$ cat config.mk
export PLATFORM = asap7
export DESIGN_NAME = vga_scan_engine_flat
export DESIGN_NICKNAME = d
export VERILOG_FILES = /design/src/rtl/vga_scan_engine_if.sv /design/src/rtl/vga_scan_engine.sv /design/src/flat_wrapper.sv
export SDC_FILE = /design/constraint.sdc
export NUM_CORES = 1
export LEC_CHECK = 0
export BUFFER_PORTS_ARGS = -buffer_cell BUFx2_ASAP7_75t_R
export CORE_MARGIN = 3
export CORE_UTILIZATION = 41
export CORNER = TC
export DETAILED_ROUTE_END_ITERATION = 7
export SLEW_MARGIN = 20
export SYNTH_ARGS = -nofsm -noshare
export SYNTH_HDL_FRONTEND = slang
export SYNTH_SLANG_ARGS = --single-unit
export TNS_END_PERCENT = 100
$ cat constraint.sdc
# times in ps, capacitances in fF
create_clock -name clk -period 520 [get_ports clk]
set_input_delay 52 -clock clk [delete_from_list [all_inputs] [get_ports clk]]
set_output_delay 52 -clock clk [all_outputs]
set_load 1 [all_outputs]
$ cat src/rtl/vga_scan_engine_if.sv
// Pin-level bundle between the VGA scan engine, its framebuffer read port and the DAC.
// master = scan engine, slave = memory/DAC side.
interface vga_scan_engine_if;
    logic [31:0] datain;
    logic [31:0] dir;
    logic [7:0]  r;
    logic [7:0]  g;
    logic [7:0]  b;
    logic        o_hs;
    logic        o_vs;
    logic        o_blank;
    logic        o_sync;
    logic        o_clk;
    logic        frame_start;

    modport master (
        input  datain,
        output dir, r, g, b, o_hs, o_vs, o_blank, o_sync, o_clk, frame_start
    );

    modport slave (
        output datain,
        input  dir, r, g, b, o_hs, o_vs, o_blank, o_sync, o_clk, frame_start
    );
endinterface

$ cat src/rtl/vga_scan_engine.sv
// VGA scan engine: pixel-tick divider, h/v fetch counters, linear framebuffer address and
// a MEM_LAT-tick alignment pipe so sync/blank land on the pins together with returned pixel data.
module vga_scan_engine #(
    parameter int          HACTIVE = 640,
    parameter int          HFP     = 16,
    parameter int          HSYN    = 96,
    parameter int          HBP     = 48,
    parameter int          VACTIVE = 480,
    parameter int          VFP     = 10,
    parameter int          VSYN    = 2,
    parameter int          VBP     = 33,
    parameter int          DIV     = 2,
    parameter int          MEM_LAT = 1,
    parameter bit          HS_POL  = 1'b0,
    parameter bit          VS_POL  = 1'b0,
    parameter logic [31:0] BASE    = 32'h0
) (
    input  logic             clk,
    input  logic             rst,
    vga_scan_engine_if.master vga
);

    localparam int HSS  = HSYN + HBP;
    localparam int HSE  = HSS + HACTIVE;
    localparam int HMAX = HSE + HFP;
    localparam int VSS  = VSYN + VBP;
    localparam int VSE  = VSS + VACTIVE;
    localparam int VMAX = VSE + VFP;

    localparam int HW = $clog2(HMAX);
    localparam int VW = $clog2(VMAX);
    localparam int CW = $clog2(DIV);

    localparam logic [CW-1:0] CNT_LAST = CW'(DIV - 1);
    localparam logic [CW-1:0] CNT_HALF = CW'(DIV / 2);
    localparam logic [HW-1:0] HX_LAST  = HW'(HMAX - 1);
    localparam logic [HW-1:0] HSYN_END = HW'(HSYN);
    localparam logic [HW-1:0] HSS_P    = HW'(HSS);
    localparam logic [HW-1:0] HSE_P    = HW'(HSE);
    localparam logic [VW-1:0] VY_LAST  = VW'(VMAX - 1);
    localparam logic [VW-1:0] VSYN_END = VW'(VSYN);
    localparam logic [VW-1:0] VSS_P    = VW'(VSS);
    localparam logic [VW-1:0] VSE_P    = VW'(VSE);

    logic [CW-1:0]      cnt;
    logic [CW-1:0]      cnt_nxt;
    logic               tick;
    logic               o_clk_q;
    logic [HW-1:0]      hx;
    logic [HW-1:0]      hx_nxt;
    logic [VW-1:0]      vy;
    logic [VW-1:0]      vy_nxt;
    logic               hs_r;
    logic               vs_r;
    logic               act_r;
    logic               act_pre;
    logic [31:0]        dir_q;
    logic               frame_start_q;
    logic [MEM_LAT-1:0] hs_sr;
    logic [MEM_LAT-1:0] vs_sr;
    logic [MEM_LAT-1:0] act_sr;
    logic [23:0]        rgb_q;
    logic               unused_hi;

    always_comb begin
        tick    = (cnt == CNT_LAST);
        cnt_nxt = tick ? '0 : cnt + 1'b1;
        hx_nxt  = (hx == HX_LAST) ? '0 : hx + 1'b1;
        vy_nxt  = vy;
        if (hx == HX_LAST) begin
            vy_nxt = (vy == VY_LAST) ? '0 : vy + 1'b1;
        end
        hs_r  = (hx < HSYN_END);
        vs_r  = (vy < VSYN_END);
        act_r = (hx >= HSS_P) && (hx < HSE_P) && (vy >= VSS_P) && (vy < VSE_P);
    end

    // o_clk is registered from the next count so its rising edge lands on the tick edge
    always_ff @(posedge clk or posedge rst) begin
        if (rst) begin
            cnt     <= '0;
            o_clk_q <= 1'b0;
        end else begin
            cnt     <= cnt_nxt;
            o_clk_q <= (cnt_nxt < CNT_HALF);
        end
    end

    always_ff @(posedge clk or posedge rst) begin
        if (rst) begin
            hx            <= '0;
            vy            <= '0;
            dir_q         <= BASE;
            frame_start_q <= 1'b0;
        end else begin
            frame_start_q <= tick && (hx == HX_LAST) && (vy == VY_LAST);
            if (tick) begin
                hx <= hx_nxt;
                vy <= vy_nxt;
                if ((hx_nxt == HSS_P) && (vy_nxt == VSS_P)) begin
                    dir_q <= BASE;
                end else if (act_r) begin
                    dir_q <= dir_q + 32'd1;
                end
            end
        end
    end

    // Colour is loaded one stage before the pipe tail so it leaves together with blank/syncs
    generate
        if (MEM_LAT == 1) begin : g_lat1
            assign act_pre = act_r;
        end else begin : g_latn
            assign act_pre = act_sr[MEM_LAT-2];
        end
    endgenerate

    always_ff @(posedge clk or posedge rst) begin
        if (rst) begin
            hs_sr  <= '0;
            vs_sr  <= '0;
            act_sr <= '0;
            rgb_q  <= '0;
        end else if (tick) begin
            hs_sr[0]  <= hs_r;
            vs_sr[0]  <= vs_r;
            act_sr[0] <= act_r;
            for (int i = 1; i < MEM_LAT; i++) begin
                hs_sr[i]  <= hs_sr[i-1];
                vs_sr[i]  <= vs_sr[i-1];
                act_sr[i] <= act_sr[i-1];
            end
            rgb_q <= act_pre ? vga.datain[23:0] : 24'h0;
        end
    end

    assign vga.o_hs        = hs_sr[MEM_LAT-1] ? HS_POL : ~HS_POL;
    assign vga.o_vs        = vs_sr[MEM_LAT-1] ? VS_POL : ~VS_POL;
    assign vga.o_blank     = act_sr[MEM_LAT-1];
    assign vga.r           = rgb_q[23:16];
    assign vga.g           = rgb_q[15:8];
    assign vga.b           = rgb_q[7:0];
    assign vga.o_sync      = 1'b0;
    assign vga.o_clk       = o_clk_q;
    assign vga.dir         = dir_q;
    assign vga.frame_start = frame_start_q;
    assign unused_hi       = ^vga.datain[31:24];

endmodule

$ cat src/flat_wrapper.sv
// flat-port wrapper written by rule: the top's interface ports become plain ports
module vga_scan_engine_flat 
#(
    parameter int          HACTIVE = 640,
    parameter int          HFP     = 16,
    parameter int          HSYN    = 96,
    parameter int          HBP     = 48,
    parameter int          VACTIVE = 480,
    parameter int          VFP     = 10,
    parameter int          VSYN    = 2,
    parameter int          VBP     = 33,
    parameter int          DIV     = 2,
    parameter int          MEM_LAT = 1,
    parameter bit          HS_POL  = 1'b0,
    parameter bit          VS_POL  = 1'b0,
    parameter logic [31:0] BASE    = 32'h0
)
  (clk, rst, vga_datain, vga_dir, vga_r, vga_g, vga_b, vga_o_hs, vga_o_vs, vga_o_blank, vga_o_sync, vga_o_clk, vga_frame_start);
  vga_scan_engine_if vga_i ();
  input  logic clk;
  input  logic rst;
  input wire logic [$bits(vga_i.datain)-1:0] vga_datain;
  output wire logic [$bits(vga_i.dir)-1:0] vga_dir;
  output wire logic [$bits(vga_i.r)-1:0] vga_r;
  output wire logic [$bits(vga_i.g)-1:0] vga_g;
  output wire logic [$bits(vga_i.b)-1:0] vga_b;
  output wire logic [$bits(vga_i.o_hs)-1:0] vga_o_hs;
  output wire logic [$bits(vga_i.o_vs)-1:0] vga_o_vs;
  output wire logic [$bits(vga_i.o_blank)-1:0] vga_o_blank;
  output wire logic [$bits(vga_i.o_sync)-1:0] vga_o_sync;
  output wire logic [$bits(vga_i.o_clk)-1:0] vga_o_clk;
  output wire logic [$bits(vga_i.frame_start)-1:0] vga_frame_start;
  assign vga_i.datain = vga_datain;
  assign vga_dir = vga_i.dir;
  assign vga_r = vga_i.r;
  assign vga_g = vga_i.g;
  assign vga_b = vga_i.b;
  assign vga_o_hs = vga_i.o_hs;
  assign vga_o_vs = vga_i.o_vs;
  assign vga_o_blank = vga_i.o_blank;
  assign vga_o_sync = vga_i.o_sync;
  assign vga_o_clk = vga_i.o_clk;
  assign vga_frame_start = vga_i.frame_start;
  vga_scan_engine #(.HACTIVE(HACTIVE), .HFP(HFP), .HSYN(HSYN), .HBP(HBP), .VACTIVE(VACTIVE), .VFP(VFP), .VSYN(VSYN), .VBP(VBP), .DIV(DIV), .MEM_LAT(MEM_LAT), .HS_POL(HS_POL), .VS_POL(VS_POL), .BASE(BASE)) u_core (.clk(clk), .rst(rst), .vga(vga_i));
endmodule
$ cat asap7_excerpts/config.mk
# Some lines of asap7/config.mk
# The design's config.mk overrides what is set with ?=.
export DONT_USE_CELLS          = *x1p*_ASAP7* *xp*_ASAP7*
export DONT_USE_CELLS          += SDF* ICG*
export IO_PLACER_H             ?= M4
export IO_PLACER_V             ?= M5
export PLACE_DENSITY ?= 0.60
export MIN_ROUTING_LAYER       ?= M2
export MIN_CLK_ROUTING_LAYER   ?= M4
export MAX_ROUTING_LAYER       ?= M7
$ cat asap7_excerpts/tech.lef
# Some lines of asap7/lef/asap7_tech_1x_201209.lef
LAYER M2
  TYPE ROUTING ;
  DIRECTION HORIZONTAL ;
  WIDTH 0.018 ;
  PITCH 0.045 0.036 ;
END M2
LAYER M3
  TYPE ROUTING ;
  DIRECTION VERTICAL ;
  PITCH 0.036 ;
  WIDTH 0.018 ;
END M3
LAYER M4
  TYPE ROUTING ;
  DIRECTION HORIZONTAL ;
  PITCH 0.048 ;
  WIDTH 0.024 ;
END M4
LAYER M5
  TYPE ROUTING ;
  DIRECTION VERTICAL ;
  PITCH 0.048 ;
  WIDTH 0.024 ;
END M5
LAYER M6
  TYPE ROUTING ;
  DIRECTION HORIZONTAL ;
  PITCH 0.064 ;
  WIDTH 0.032 ;
END M6
LAYER M7
  TYPE ROUTING ;
  DIRECTION VERTICAL ;
  PITCH 0.064 ;
  WIDTH 0.032 ;
  TYPE ROUTING ;
  DIRECTION VERTICAL ;
END M7
# Some lines of asap7/lef/asap7sc7p5t_28_R_1x_220121a.lef
SITE asap7sc7p5t
  CLASS CORE ;
  SIZE 0.054 BY 0.270 ;
END asap7sc7p5t
$ cat asap7_excerpts/setRC.tcl
# Some lines of asap7/setRC.tcl
# Resistance in kohm and capacitance in fF, per um of wire. Final timing uses extracted values instead.
set_layer_rc -layer M2 -resistance 4.62311E-02 -capacitance 1.84542E-01
set_layer_rc -layer M3 -resistance 3.63251E-02 -capacitance 1.53955E-01
set_layer_rc -layer M4 -resistance 2.03083E-02 -capacitance 1.89434E-01
set_layer_rc -layer M5 -resistance 1.93005E-02 -capacitance 1.71593E-01
set_layer_rc -layer M6 -resistance 1.18619E-02 -capacitance 1.76146E-01
set_layer_rc -layer M7 -resistance 1.25311E-02 -capacitance 1.47030E-01
set_wire_rc -signal -resistance 3.23151E-02 -capacitance 1.73323E-01
set_wire_rc -clock -resistance 5.13971E-02 -capacitance 1.44549E-01
$ cat asap7_excerpts/cells.lib
/* Parts of the Liberty data used for synthesis and timing (excerpt, values as in the source).
   Cells: for some kinds of gate, the type with the most instances after synthesis (run 1). Some
   cells of the worst setup path after layout (run 1) are included. Delay tables are given for some
   arcs of that path, cut to the rows and columns near its slews and loads. Where several tables fit
   an arc's edges, the slowest sets its delay; tables that set no delay on this path are left out.
   The other tables are samples, cut to their first index points. Units and nominal conditions, the
   same in each file, are given once. Other cells, attributes and tables are omitted. */
/* asap7/lib/NLDM/asap7sc7p5t_AO_RVT_TT_nldm_211120.lib.gz */
library (asap7sc7p5t_AO_RVT_TT_nldm_211120) {
  delay_model : table_lookup;
  capacitive_load_unit (1,ff);
  leakage_power_unit : "1pW";
  time_unit : "1ps";
  voltage_unit : "1V";
  nom_temperature : 25;
  nom_voltage : 0.7;
  operating_conditions (PVT_0P7V_25C) {
    process : 1;
    temperature : 25;
    voltage : 0.7;
  }
  lu_table_template (delay_template_7x7_x1) {
    variable_1 : input_net_transition;
    variable_2 : total_output_net_capacitance;
  }
  cell (AO21x1_ASAP7_75t_R) {
    area : 0.08748;
    leakage_power () {
      value : 121.333;
    }
    pin (Y) {
      direction : output;
      function : "(A1 * A2) + (B)";
      max_capacitance : 46.08;
    }
    pin (A1) {
      direction : input;
      capacitance : 0.556025;
    }
    pin (A2) {
      direction : input;
      capacitance : 0.57002;
    }
    pin (B) {
      direction : input;
      capacitance : 0.570737;
    }
  }
  cell (AO221x2_ASAP7_75t_R) {
    area : 0.16038;
    pin (Y) {
      direction : output;
      function : "(A1 * A2) + (B1 * B2) + (C)";
      max_capacitance : 92.16;
      timing () {
        related_pin : "B1";
        timing_sense : positive_unate;
        timing_type : combinational;
        when : "(A1 * !A2 * B2 * !C)";
        cell_rise (delay_template_7x7_x1) {
          index_1 ("40, 80, 160");
          index_2 ("1.44, 2.88");
          values ( \
            "39.0174, 43.2455", \
            "48.6097, 53.001", \
            "61.7116, 66.423" \
          );
        }
      }
    }
    pin (A1) {
      direction : input;
      capacitance : 0.47135;
    }
    pin (A2) {
      direction : input;
      capacitance : 0.437134;
    }
    pin (B1) {
      direction : input;
      capacitance : 0.517559;
    }
    pin (B2) {
      direction : input;
      capacitance : 0.484716;
    }
    pin (C) {
      direction : input;
      capacitance : 0.481283;
    }
  }
}
/* asap7/lib/NLDM/asap7sc7p5t_INVBUF_RVT_TT_nldm_220122.lib.gz */
library (asap7sc7p5t_INVBUF_RVT_TT_nldm_211120) {
  cell (BUFx2_ASAP7_75t_R) {
    area : 0.0729;
    leakage_power () {
      value : 136.426;
    }
    pin (Y) {
      direction : output;
      function : "A";
      max_capacitance : 92.16;
    }
    pin (A) {
      direction : input;
      capacitance : 0.534279;
    }
  }
  cell (INVx1_ASAP7_75t_R) {
    area : 0.04374;
    leakage_power () {
      value : 51.1588;
    }
    pin (Y) {
      direction : output;
      function : "!A";
      max_capacitance : 46.08;
    }
    pin (A) {
      direction : input;
      capacitance : 0.619928;
    }
  }
}
/* asap7/lib/NLDM/asap7sc7p5t_OA_RVT_TT_nldm_211120.lib.gz */
library (asap7sc7p5t_OA_RVT_TT_nldm_211120) {
  lu_table_template (delay_template_7x7_x1) {
    variable_1 : input_net_transition;
    variable_2 : total_output_net_capacitance;
  }
  cell (OA211x2_ASAP7_75t_R) {
    area : 0.11664;
    pin (Y) {
      direction : output;
      function : "(A1 * B * C) + (A2 * B * C)";
      max_capacitance : 92.16;
      timing () {
        related_pin : "A1";
        timing_sense : positive_unate;
        timing_type : combinational;
        cell_fall (delay_template_7x7_x1) {
          index_1 ("5, 10");
          index_2 ("1.44, 2.88, 5.76");
          values ( \
            "31.6938, 35.6554, 42.0302", \
            "32.9037, 36.8356, 43.1907" \
          );
        }
      }
    }
    pin (A1) {
      direction : input;
      capacitance : 0.488092;
    }
    pin (A2) {
      direction : input;
      capacitance : 0.516908;
    }
    pin (B) {
      direction : input;
      capacitance : 0.393812;
    }
    pin (C) {
      direction : input;
      capacitance : 0.404454;
    }
  }
}
/* asap7/lib/NLDM/asap7sc7p5t_SEQ_RVT_TT_nldm_220123.lib */
library (asap7sc7p5t_SEQ_RVT_TT_nldm_220123) {
  power_lut_template (passive_power_template_7x1) {
    variable_1 : input_transition_time;
  }
  cell (DFFASRHQNx1_ASAP7_75t_R) {
    area : 0.37908;
    leakage_power () {
      value : 288.555;
    }
    pin (QN) {
      direction : output;
      function : "IQN";
      max_capacitance : 46.08;
    }
    pin (CLK) {
      direction : input;
      capacitance : 0.462899;
      internal_power () {
        when : "(!D * !RESETN * !SETN * !QN)";
        rise_power (passive_power_template_7x1) {
          index_1 ("5, 10");
          values ( \
            "0.267014, 0.264108" \
          );
        }
      }
    }
    pin (D) {
      direction : input;
      capacitance : 0.561679;
    }
    pin (RESETN) {
      direction : input;
      capacitance : 0.73979;
    }
    pin (SETN) {
      direction : input;
      capacitance : 1.07945;
    }
    ff (IQN,IQNN) {
      clear : "!SETN";
      clocked_on : "CLK";
      next_state : "!D";
      preset : "!RESETN";
    }
  }
}
/* asap7/lib/NLDM/asap7sc7p5t_SIMPLE_RVT_TT_nldm_211120.lib.gz */
library (asap7sc7p5t_SIMPLE_RVT_TT_nldm_211120) {
  lu_table_template (delay_template_7x7_x1) {
    variable_1 : input_net_transition;
    variable_2 : total_output_net_capacitance;
  }
  cell (AND3x1_ASAP7_75t_R) {
    area : 0.08748;
    leakage_power () {
      value : 100.76;
    }
    pin (Y) {
      direction : output;
      function : "(A * B * C)";
      max_capacitance : 46.08;
    }
    pin (A) {
      direction : input;
      capacitance : 0.589755;
    }
    pin (B) {
      direction : input;
      capacitance : 0.553015;
    }
    pin (C) {
      direction : input;
      capacitance : 0.55229;
    }
  }
  cell (NAND2x2_ASAP7_75t_R) {
    area : 0.1458;
    pin (Y) {
      direction : output;
      function : "(!A) + (!B)";
      max_capacitance : 92.16;
      timing () {
        related_pin : "B";
        timing_sense : negative_unate;
        timing_type : combinational;
        cell_rise (delay_template_7x7_x1) {
          index_1 ("20, 40");
          index_2 ("5.76, 11.52, 23.04, 46.08");
          values ( \
            "22.8014, 34.3481, 57.3793, 103.087", \
            "30.0821, 42.0118, 64.8345, 110.384" \
          );
        }
      }
    }
    pin (A) {
      direction : input;
      capacitance : 1.92205;
    }
    pin (B) {
      direction : input;
      capacitance : 2.03952;
    }
  }
  cell (OR3x1_ASAP7_75t_R) {
    area : 0.08748;
    pin (Y) {
      direction : output;
      function : "(A) + (B) + (C)";
      max_capacitance : 46.08;
      timing () {
        related_pin : "B";
        timing_sense : positive_unate;
        timing_type : combinational;
        cell_fall (delay_template_7x7_x1) {
          index_1 ("20, 40");
          index_2 ("5.76, 11.52, 23.04");
          values ( \
            "50.7821, 69.9154, 107.366", \
            "55.3883, 74.5117, 111.955" \
          );
        }
      }
    }
    pin (A) {
      direction : input;
      capacitance : 0.591509;
    }
    pin (B) {
      direction : input;
      capacitance : 0.553062;
    }
    pin (C) {
      direction : input;
      capacitance : 0.553348;
    }
  }
}
=== The excerpt's cells in the synthesized netlist (run 1) ===
{| class="wikitable"
|+ Instances and area
! library cell !! count !! area of all instances (um2)
|-
| DFFASRHQNx1 || 82 || 31.085
|-
| INVx1 || 76 || 3.324
|-
| AO21x1 || 46 || 4.024
|-
| AND3x1 || 36 || 3.149
|-
| BUFx2 || 33 || 2.406
|-
| OR3x1 || 28 || 2.449
|-
| OA211x2 || 12 || 1.400
|-
| AO221x2 || 3 || 0.481
|-
| NAND2x2 || 1 || 0.146
|-
| other types (32) || 205 || 23.882
|-
| total || 522 || 72.346
|}

=== Slew, load and delay along the final worst setup path (run 1) ===
With extracted wires. A load is pins plus wire; the timer also models wire resistance, so a delay can differ from the table's value at that load.

* Path kind: register -> register
* Clock arrival at the launching flip-flop: 64.4 ps

{| class="wikitable"
|+ Arcs
! library cell !! arc !! transitions !! wire delay to the input (ps) !! input slew (ps) !! fanout !! load (fF) !! cell delay (ps)
|-
| DFFASRHQNx1 || CLK->QN || rise->fall || 0.0 || 25.3 || 6 || 5.29 || 84.7
|-
| OR5x1 || E->Y || fall->fall || 0.6 || 55.9 || 2 || 1.69 || 59.3
|-
| OR5x1 || E->Y || fall->fall || 0.2 || 23.9 || 3 || 3.18 || 61.8
|-
| OR3x1 || B->Y || fall->fall || 0.5 || 34.8 || 7 || 6.27 || 55.5
|-
| AND3x1 || B->Y || fall->fall || 0.6 || 51.2 || 1 || 0.61 || 26.4
|-
| OA211x2 || A1->Y || fall->fall || 0.1 || 9.0 || 2 || 4.45 || 40.0
|-
| NAND2x2 || B->Y || fall->rise || 0.2 || 26.5 || 19 || 15.86 || 43.7
|-
| AO221x2 || B1->Y || rise->rise || 4.3 || 82.1 || 1 || 0.72 || 46.8
|}

* Data arrival time: 489.2 ps
* Required time: 567.7 ps
* Slack: 78.5 ps

==> impl_results.md, run 1 <==
- Status: finished clean
- Clock Latency Late Sink: 66 ps
- Post-synth top flop: DFFASRHQNx1
- Fin crit period: around 440 ps
- Total track usage: 5.42%
- CTS Sinks: 82
- Initial core utilization: 42.2%
- Input/output buffers: 86
- Root Buffer: BUFx4
- Setup Skew: 4.91 ps
- # resized after CTS: 0
- Routed via count: 5467
- Mapped Area: just over 70 um^2
- Yosys cell types: 41
- # DRC: 0
- Fmax: 2270 MHz
- Worst-path clk slew: 28 ps
- Antenna diodes: 0
- Final Hold Fails: 0
- # fillers: 942
- Syn-to-layout area delta: 16.5%
- Core Area: 171 um^2
- Max-slew violations: 0
- Final setup fails: 0
- CTS tree: built
- Drt pass-1 iters: 3
- Vias in the first global route: a little under 5k
- Setup ws final: 78.5 ps
- CTS buffer count: 9
- Sequential area share after synthesis: a little over two fifths
- Worst R2R End: u_core.vga.dir[31]
- Final period util: 84.9%
- Pre-CTS setup slack: 83.1 ps
- Crit Path Class: flop to flop
- DR iter-0 viols: 149
- Ys async rst share: 100%
- # H-tree levels: 3
- Final nets: 703
- Crit path from: u_core.hx[4]
- Share of cells above drive strength 1: 29.4%
- # rows: 48
- Power Density: 2820 nW/um^2
- Area leader, netlist: DFFASRHQNx1
- RSZ-0062 raised after global routing: false
- Avg Cell Area, Syn: roughly 0.14 um^2
- Data arrival, critical path: 489 ps
- Mapped Cells: 522
- Max FO, Critical Path: 19
- First-pass GRT wire length: about 2.6 mm
- Synth warn: 1
- Hold Crit Class: input pin to asynchronous set/reset pin
- Critical Path Sink Type: flop
- Synth top area cells: DFFASRHQNx1, AO21x1, INVx1, AND3x1, OAI21x1
- Startpoint Class: flop
- Leak Pwr: 69.7 nW
- Routed WL: roughly 1.7 mm
- Via density: 7.10
- VDD IR-drop max: around 1.3 mV
- Setup TNS: 0 ps
- Clk buf depth: 2
- Post-CTS Setup Bufs: 0
- Die H: 19.3 um
- Top cells by count, synth: DFFASRHQNx1, INVx1, AO21x1
- Die W: 19.3 um
- FF-to-FF path depth: 7
- Tightest Pin Transition: 203 ps
- Gr ovfl total: 0
- Synth top area share: 43.0%
- Flops & latches, synth: 82
- IO Pins: 96
- CTS Hold Bufs: 0
- Rel. slew slack: 36.5%
- Most frequent cell after synthesis: DFFASRHQNx1
- DP HPWL: ~1.2 mm
- Final Wtd Congestion: roughly 0.52
- R2R setup slack: 79 ps
- Largest net degree at the start of global routing: 102
- Full die area: 372 um^2
- RR Startpoint: u_core.hx[4]
- WL/cell: approximately 2.2 um
- CP required: around 570 ps
- Post-DRT Antenna Nets: 0
- Maximum Capacitance Violations: 0
## metal layers
metal | GRT usage (%) | vias up | wire length, um
M7 | 0 | - | 0
M2 | 11.2 | 3050 | 616
M4 | 1.87 | 85 | 146
M1 | - | 2032 | -
M5 | 2.33 | 4 | 111
M6 | 0 | 0 | 0
M3 | 11.0 | 296 | 847
## registers in the layout, summed over array words and instances, names as in the netlist
signal / count
u_core.vga.dir: 32
u_core.rgb_q: 24
u_core.hx: 10
u_core.vy: 10
u_core.cnt: 1
u_core.hs_sr: 1
u_core.vga.frame_start: 1
u_core.vga.o_blank: 1
u_core.vga.o_clk: 1
u_core.vs_sr: 1
## cell type report
cell class              count  area (um^2)  area share, %
multi-input cells         324         34.7           41.1
flip-flops and latches     82         31.1           36.9
repair buffers             93         7.00           8.30
tie cells                  83         3.63           4.31
inverters                  76         3.35           3.98
well taps                  96         2.80           3.32
clock buffers              12         1.37           1.63
clock inverters             4        0.408          0.484
## worst max-delay path by stage
stage          depth (start not counted)            endpoint  slack [ps]
5_1_grt                                7  u_core.vga.dir[18]          69
6_report                               7  u_core.vga.dir[31]          79
2_1_floorplan                         10   u_core.vga.dir[7]         103
3_5_place_dp                           7  u_core.vga.dir[31]          83
4_1_cts                                7  u_core.vga.dir[18]          82
3_3_place_gp                           7  u_core.vga.dir[31]          85
## cell usage in the layout (no fill, tap or decap), drive strengths merged, types with 13 or more instances in the layout
cell type,count
OR3,28
TIEHI,82
AND3,42
NOR2,15
OAI21,24
OR5,17
AO21,52
AND2,23
OA21,13
BUF,105
OR4,27
DFFASRHQN,82
INV,80
## report_power, final
group | switching [mW] | internal (mW)
Sequential | 0 | 0.103
Clock | 0.0703 | 0.0523
Combinational | 0.00892 | 0.00275
Total | 0.0792 | 0.158
## metrics by stage
step / hold slack [ps] / power (mW) / area (um^2) / instances / util [%]
floorplan: 47.4 / 0.114 / 75.9 / 603 / -
global placement: 65.8 / 0.118 / 82.5 / 754 / 48.1
detailed placement: 66.1 / 0.118 / 82.5 / 754 / 48.1
CTS: 11.3 / 0.241 / 84.3 / 770 / 49.2
global route: 9.23 / 0.247 / 84.3 / 770 / 49.2
finish: 9.97 / 0.238 / 84.3 / 770 / 49.2
## kinds of logic after synthesis
family | synth area share, %
compound gates | 19.9
xor+xnor | 2.88
buf+inv | 9.01
other cells | 0.121
simple gates | 25.1
flops | 43.0
## critical path: stages (launching register included)
cell and delay, ps:
DFFASRHQNx1 85, OR5x1 59, OR5x1 62, OR3x1 56, AND3x1 26, OA211x2 40, NAND2x2 44, AO221x2 47
Power figures use the tool's default switching activity.
==> run 2, diff against run 1 <==
- clock period: 520 -> 440 ps (I/O delays scaled with it)
==> impl_results.md, run 2 (synthesized netlist as in run 1, its figures left out) <==
- Status: finished clean
- Setup TNS: 0 ps
- # resized after CTS: 0
- Placed Cells: 769
- Drt pass-1 iters: 4
- GRT M2 Usage: 11.3%
- Antenna diodes: 0
- Rel. slew slack: 34.5%
- Full die area: roughly 370 um^2
- First-pass GRT wire length: roughly 2.6 mm
- Commonest non-fill, non-tap cell in the layout: BUFx2
- Tightest Pin Transition: 210 ps
- Leak Pwr: ~73 nW
- Setup Skew: between 4 and 5 ps
- Max FO, Critical Path: 19
- Gr ovfl total: 0
- Die W: between 15 and 20 um
- Routed via count: 5495
- Pre-CTS setup slack: ~30 ps
- Power Density: roughly 3200 nW/um^2
- Final period util: 93.8%
- IO Pins: 96
- CP required: roughly 490 ps
- Clk buf depth: 2
- Fmax: 2420 MHz
- Die H: 19.3 um
- CP top delay family: simple AND/OR/NAND/NOR gates
- Critical-path top delay cell: DFFASRHQNx1
- Post-DRT Antenna Nets: 0
- Worst Hold End: u_core.rgb_q[19]
- Setup ws final: 27.3 ps
- Combinational power share: 5.1%
- Grt peak-use layer: M2
- Final nets: 718
- Number of flip-flops under the largest register name: 32
- Worst R2R End: u_core.vga.dir[18]
- Most frequent cells in the layout: BUFx2, DFFASRHQNx1, TIEHIx1, INVx1, AO21x1
- # rows: 48
- Crit-path max cell delay: 77 ps
- Crit path from: u_core.hx[2]
- Hold Crit Class: input pin to flop
- Routed WL: approximately 1.7 mm
- Worst Hold Path Cells: 3
- Data arrival, critical path: 461 ps
- Final Wtd Congestion: between 0.5 and 0.6
- CTS Sinks: 82
- Sequential share of power: 44.3%
- Final Cell Area: 85.7 um^2
- # fillers: 942
- Syn-to-layout area delta: 18.4%
- WL/cell: around 2.2 um
- # H-tree levels: 3
- Max-slew violations: 0
- Share of cells above drive strength 1: between 30% and 40%
- Crit Path Class: flop to flop
- Worst-path clk slew: 27 ps
- R2R setup slack: 27 ps
- Vias in the first global route: 4992
- Switch share: 33.4%
- Initial core utilization: 42.2%
- FF-to-FF path depth: 8
- CTS tree: built
- VDD IR-drop max: 1.28 mV
- Int Power: 183 uW
- HP Start: vga_datain[19]
- Via density: 7.00
- DR iter-0 viols: around 180
- M4 usage: 1.83%
- RR Startpoint: u_core.hx[2]
- Final cell count without fillers: ~800
- Buffers plus inverters on the worst setup path: 1
- Worst-path cell chain: OR5x1 -> BUFx3 -> OR4x1 -> OR3x1 -> OA21x2 -> AND3x4 -> NAND2x2 -> AO221x2
- Final Hold Fails: 0
- Clock share of power: 50.6%
- Largest net degree at the start of global routing: 102
- RSZ-0062 raised after global routing: false
- Core Area: 171 um^2
- CTS Hold Bufs: 0
- Post-CTS Setup Bufs: 0
- Maximum Capacitance Violations: 0
- Root Buffer: BUFx4
- # DRC: 0
- DP HPWL: about 1.2 mm
- NetSw: 92.2 uW
- Routing usage on M3: 10.9%
- CTS buffer count: 9
- Final setup fails: 0
- Total track usage: under 10%
- Fin crit period: 413 ps
- Input/output buffers: 86
- Clock Latency Late Sink: 66 ps
- Critical Path Sink Type: flop
- Area after DPL: 84.0 um^2
- Startpoint Class: flop
run 2: metal layers:
layer / routed length (um) / part of all wire (%)
M2: 627 / 37
M3: 834 / 49
M4: 119 / 7.0
M6: 0 / 0
M5: 114 / 6.7
M7: 0 / 0
run 2: worst max-delay path by stage:
stage	endpoint	slack (ps)	depth (start not counted)
6_report	u_core.vga.dir[18]	27	8
5_1_grt	u_core.vga.dir[18]	16	8
4_1_cts	u_core.vga.dir[25]	28	8
3_5_place_dp	u_core.vga.dir[25]	31	8
3_3_place_gp	u_core.vga.dir[31]	35	8
2_1_floorplan	u_core.vga.dir[7]	23	10
run 2: layout make-up:
cell class | instances | area, um^2 | area share, %
tie cells | 83 | 3.63 | 4.24
flip-flops and latches | 82 | 31.1 | 36.3
inverters | 76 | 3.35 | 3.91
well taps | 96 | 2.80 | 3.27
clock inverters | 5 | 0.452 | 0.528
clock buffers | 11 | 1.27 | 1.48
repair buffers | 108 | 8.43 | 9.84
multi-input cells | 324 | 34.7 | 40.5
run 2: power by group through the flow:
stage | Combinational [mW] | Sequential [mW] | Clock, mW
floorplan | 0.00859 | 0.126 | 0
global placement | 0.0138 | 0.126 | 0
detailed placement | 0.0139 | 0.126 | 0
CTS | 0.0139 | 0.122 | 0.143
global route | 0.0151 | 0.122 | 0.151
finish | 0.0141 | 0.122 | 0.140
run 2: per-stage QoR:
| stage | utilization [%] | total power, mW | hold slack, ps |
|---|---|---|---|
| 2_1_floorplan | - | 0.135 | 47.4 |
| 3_3_place_gp | 49.0 | 0.140 | 65.1 |
| 3_5_place_dp | 49.0 | 0.140 | 65.8 |
| 4_1_cts | 50.0 | 0.279 | 2.87 |
| 5_1_grt | 50.0 | 0.288 | 1.15 |
| 6_report | 50.0 | 0.276 | 6.34 |
run 2: tightest hold or removal path, stage by stage:
cell and delay (ps):
BUFx2 15, AND3x1 14, AO21x1 17
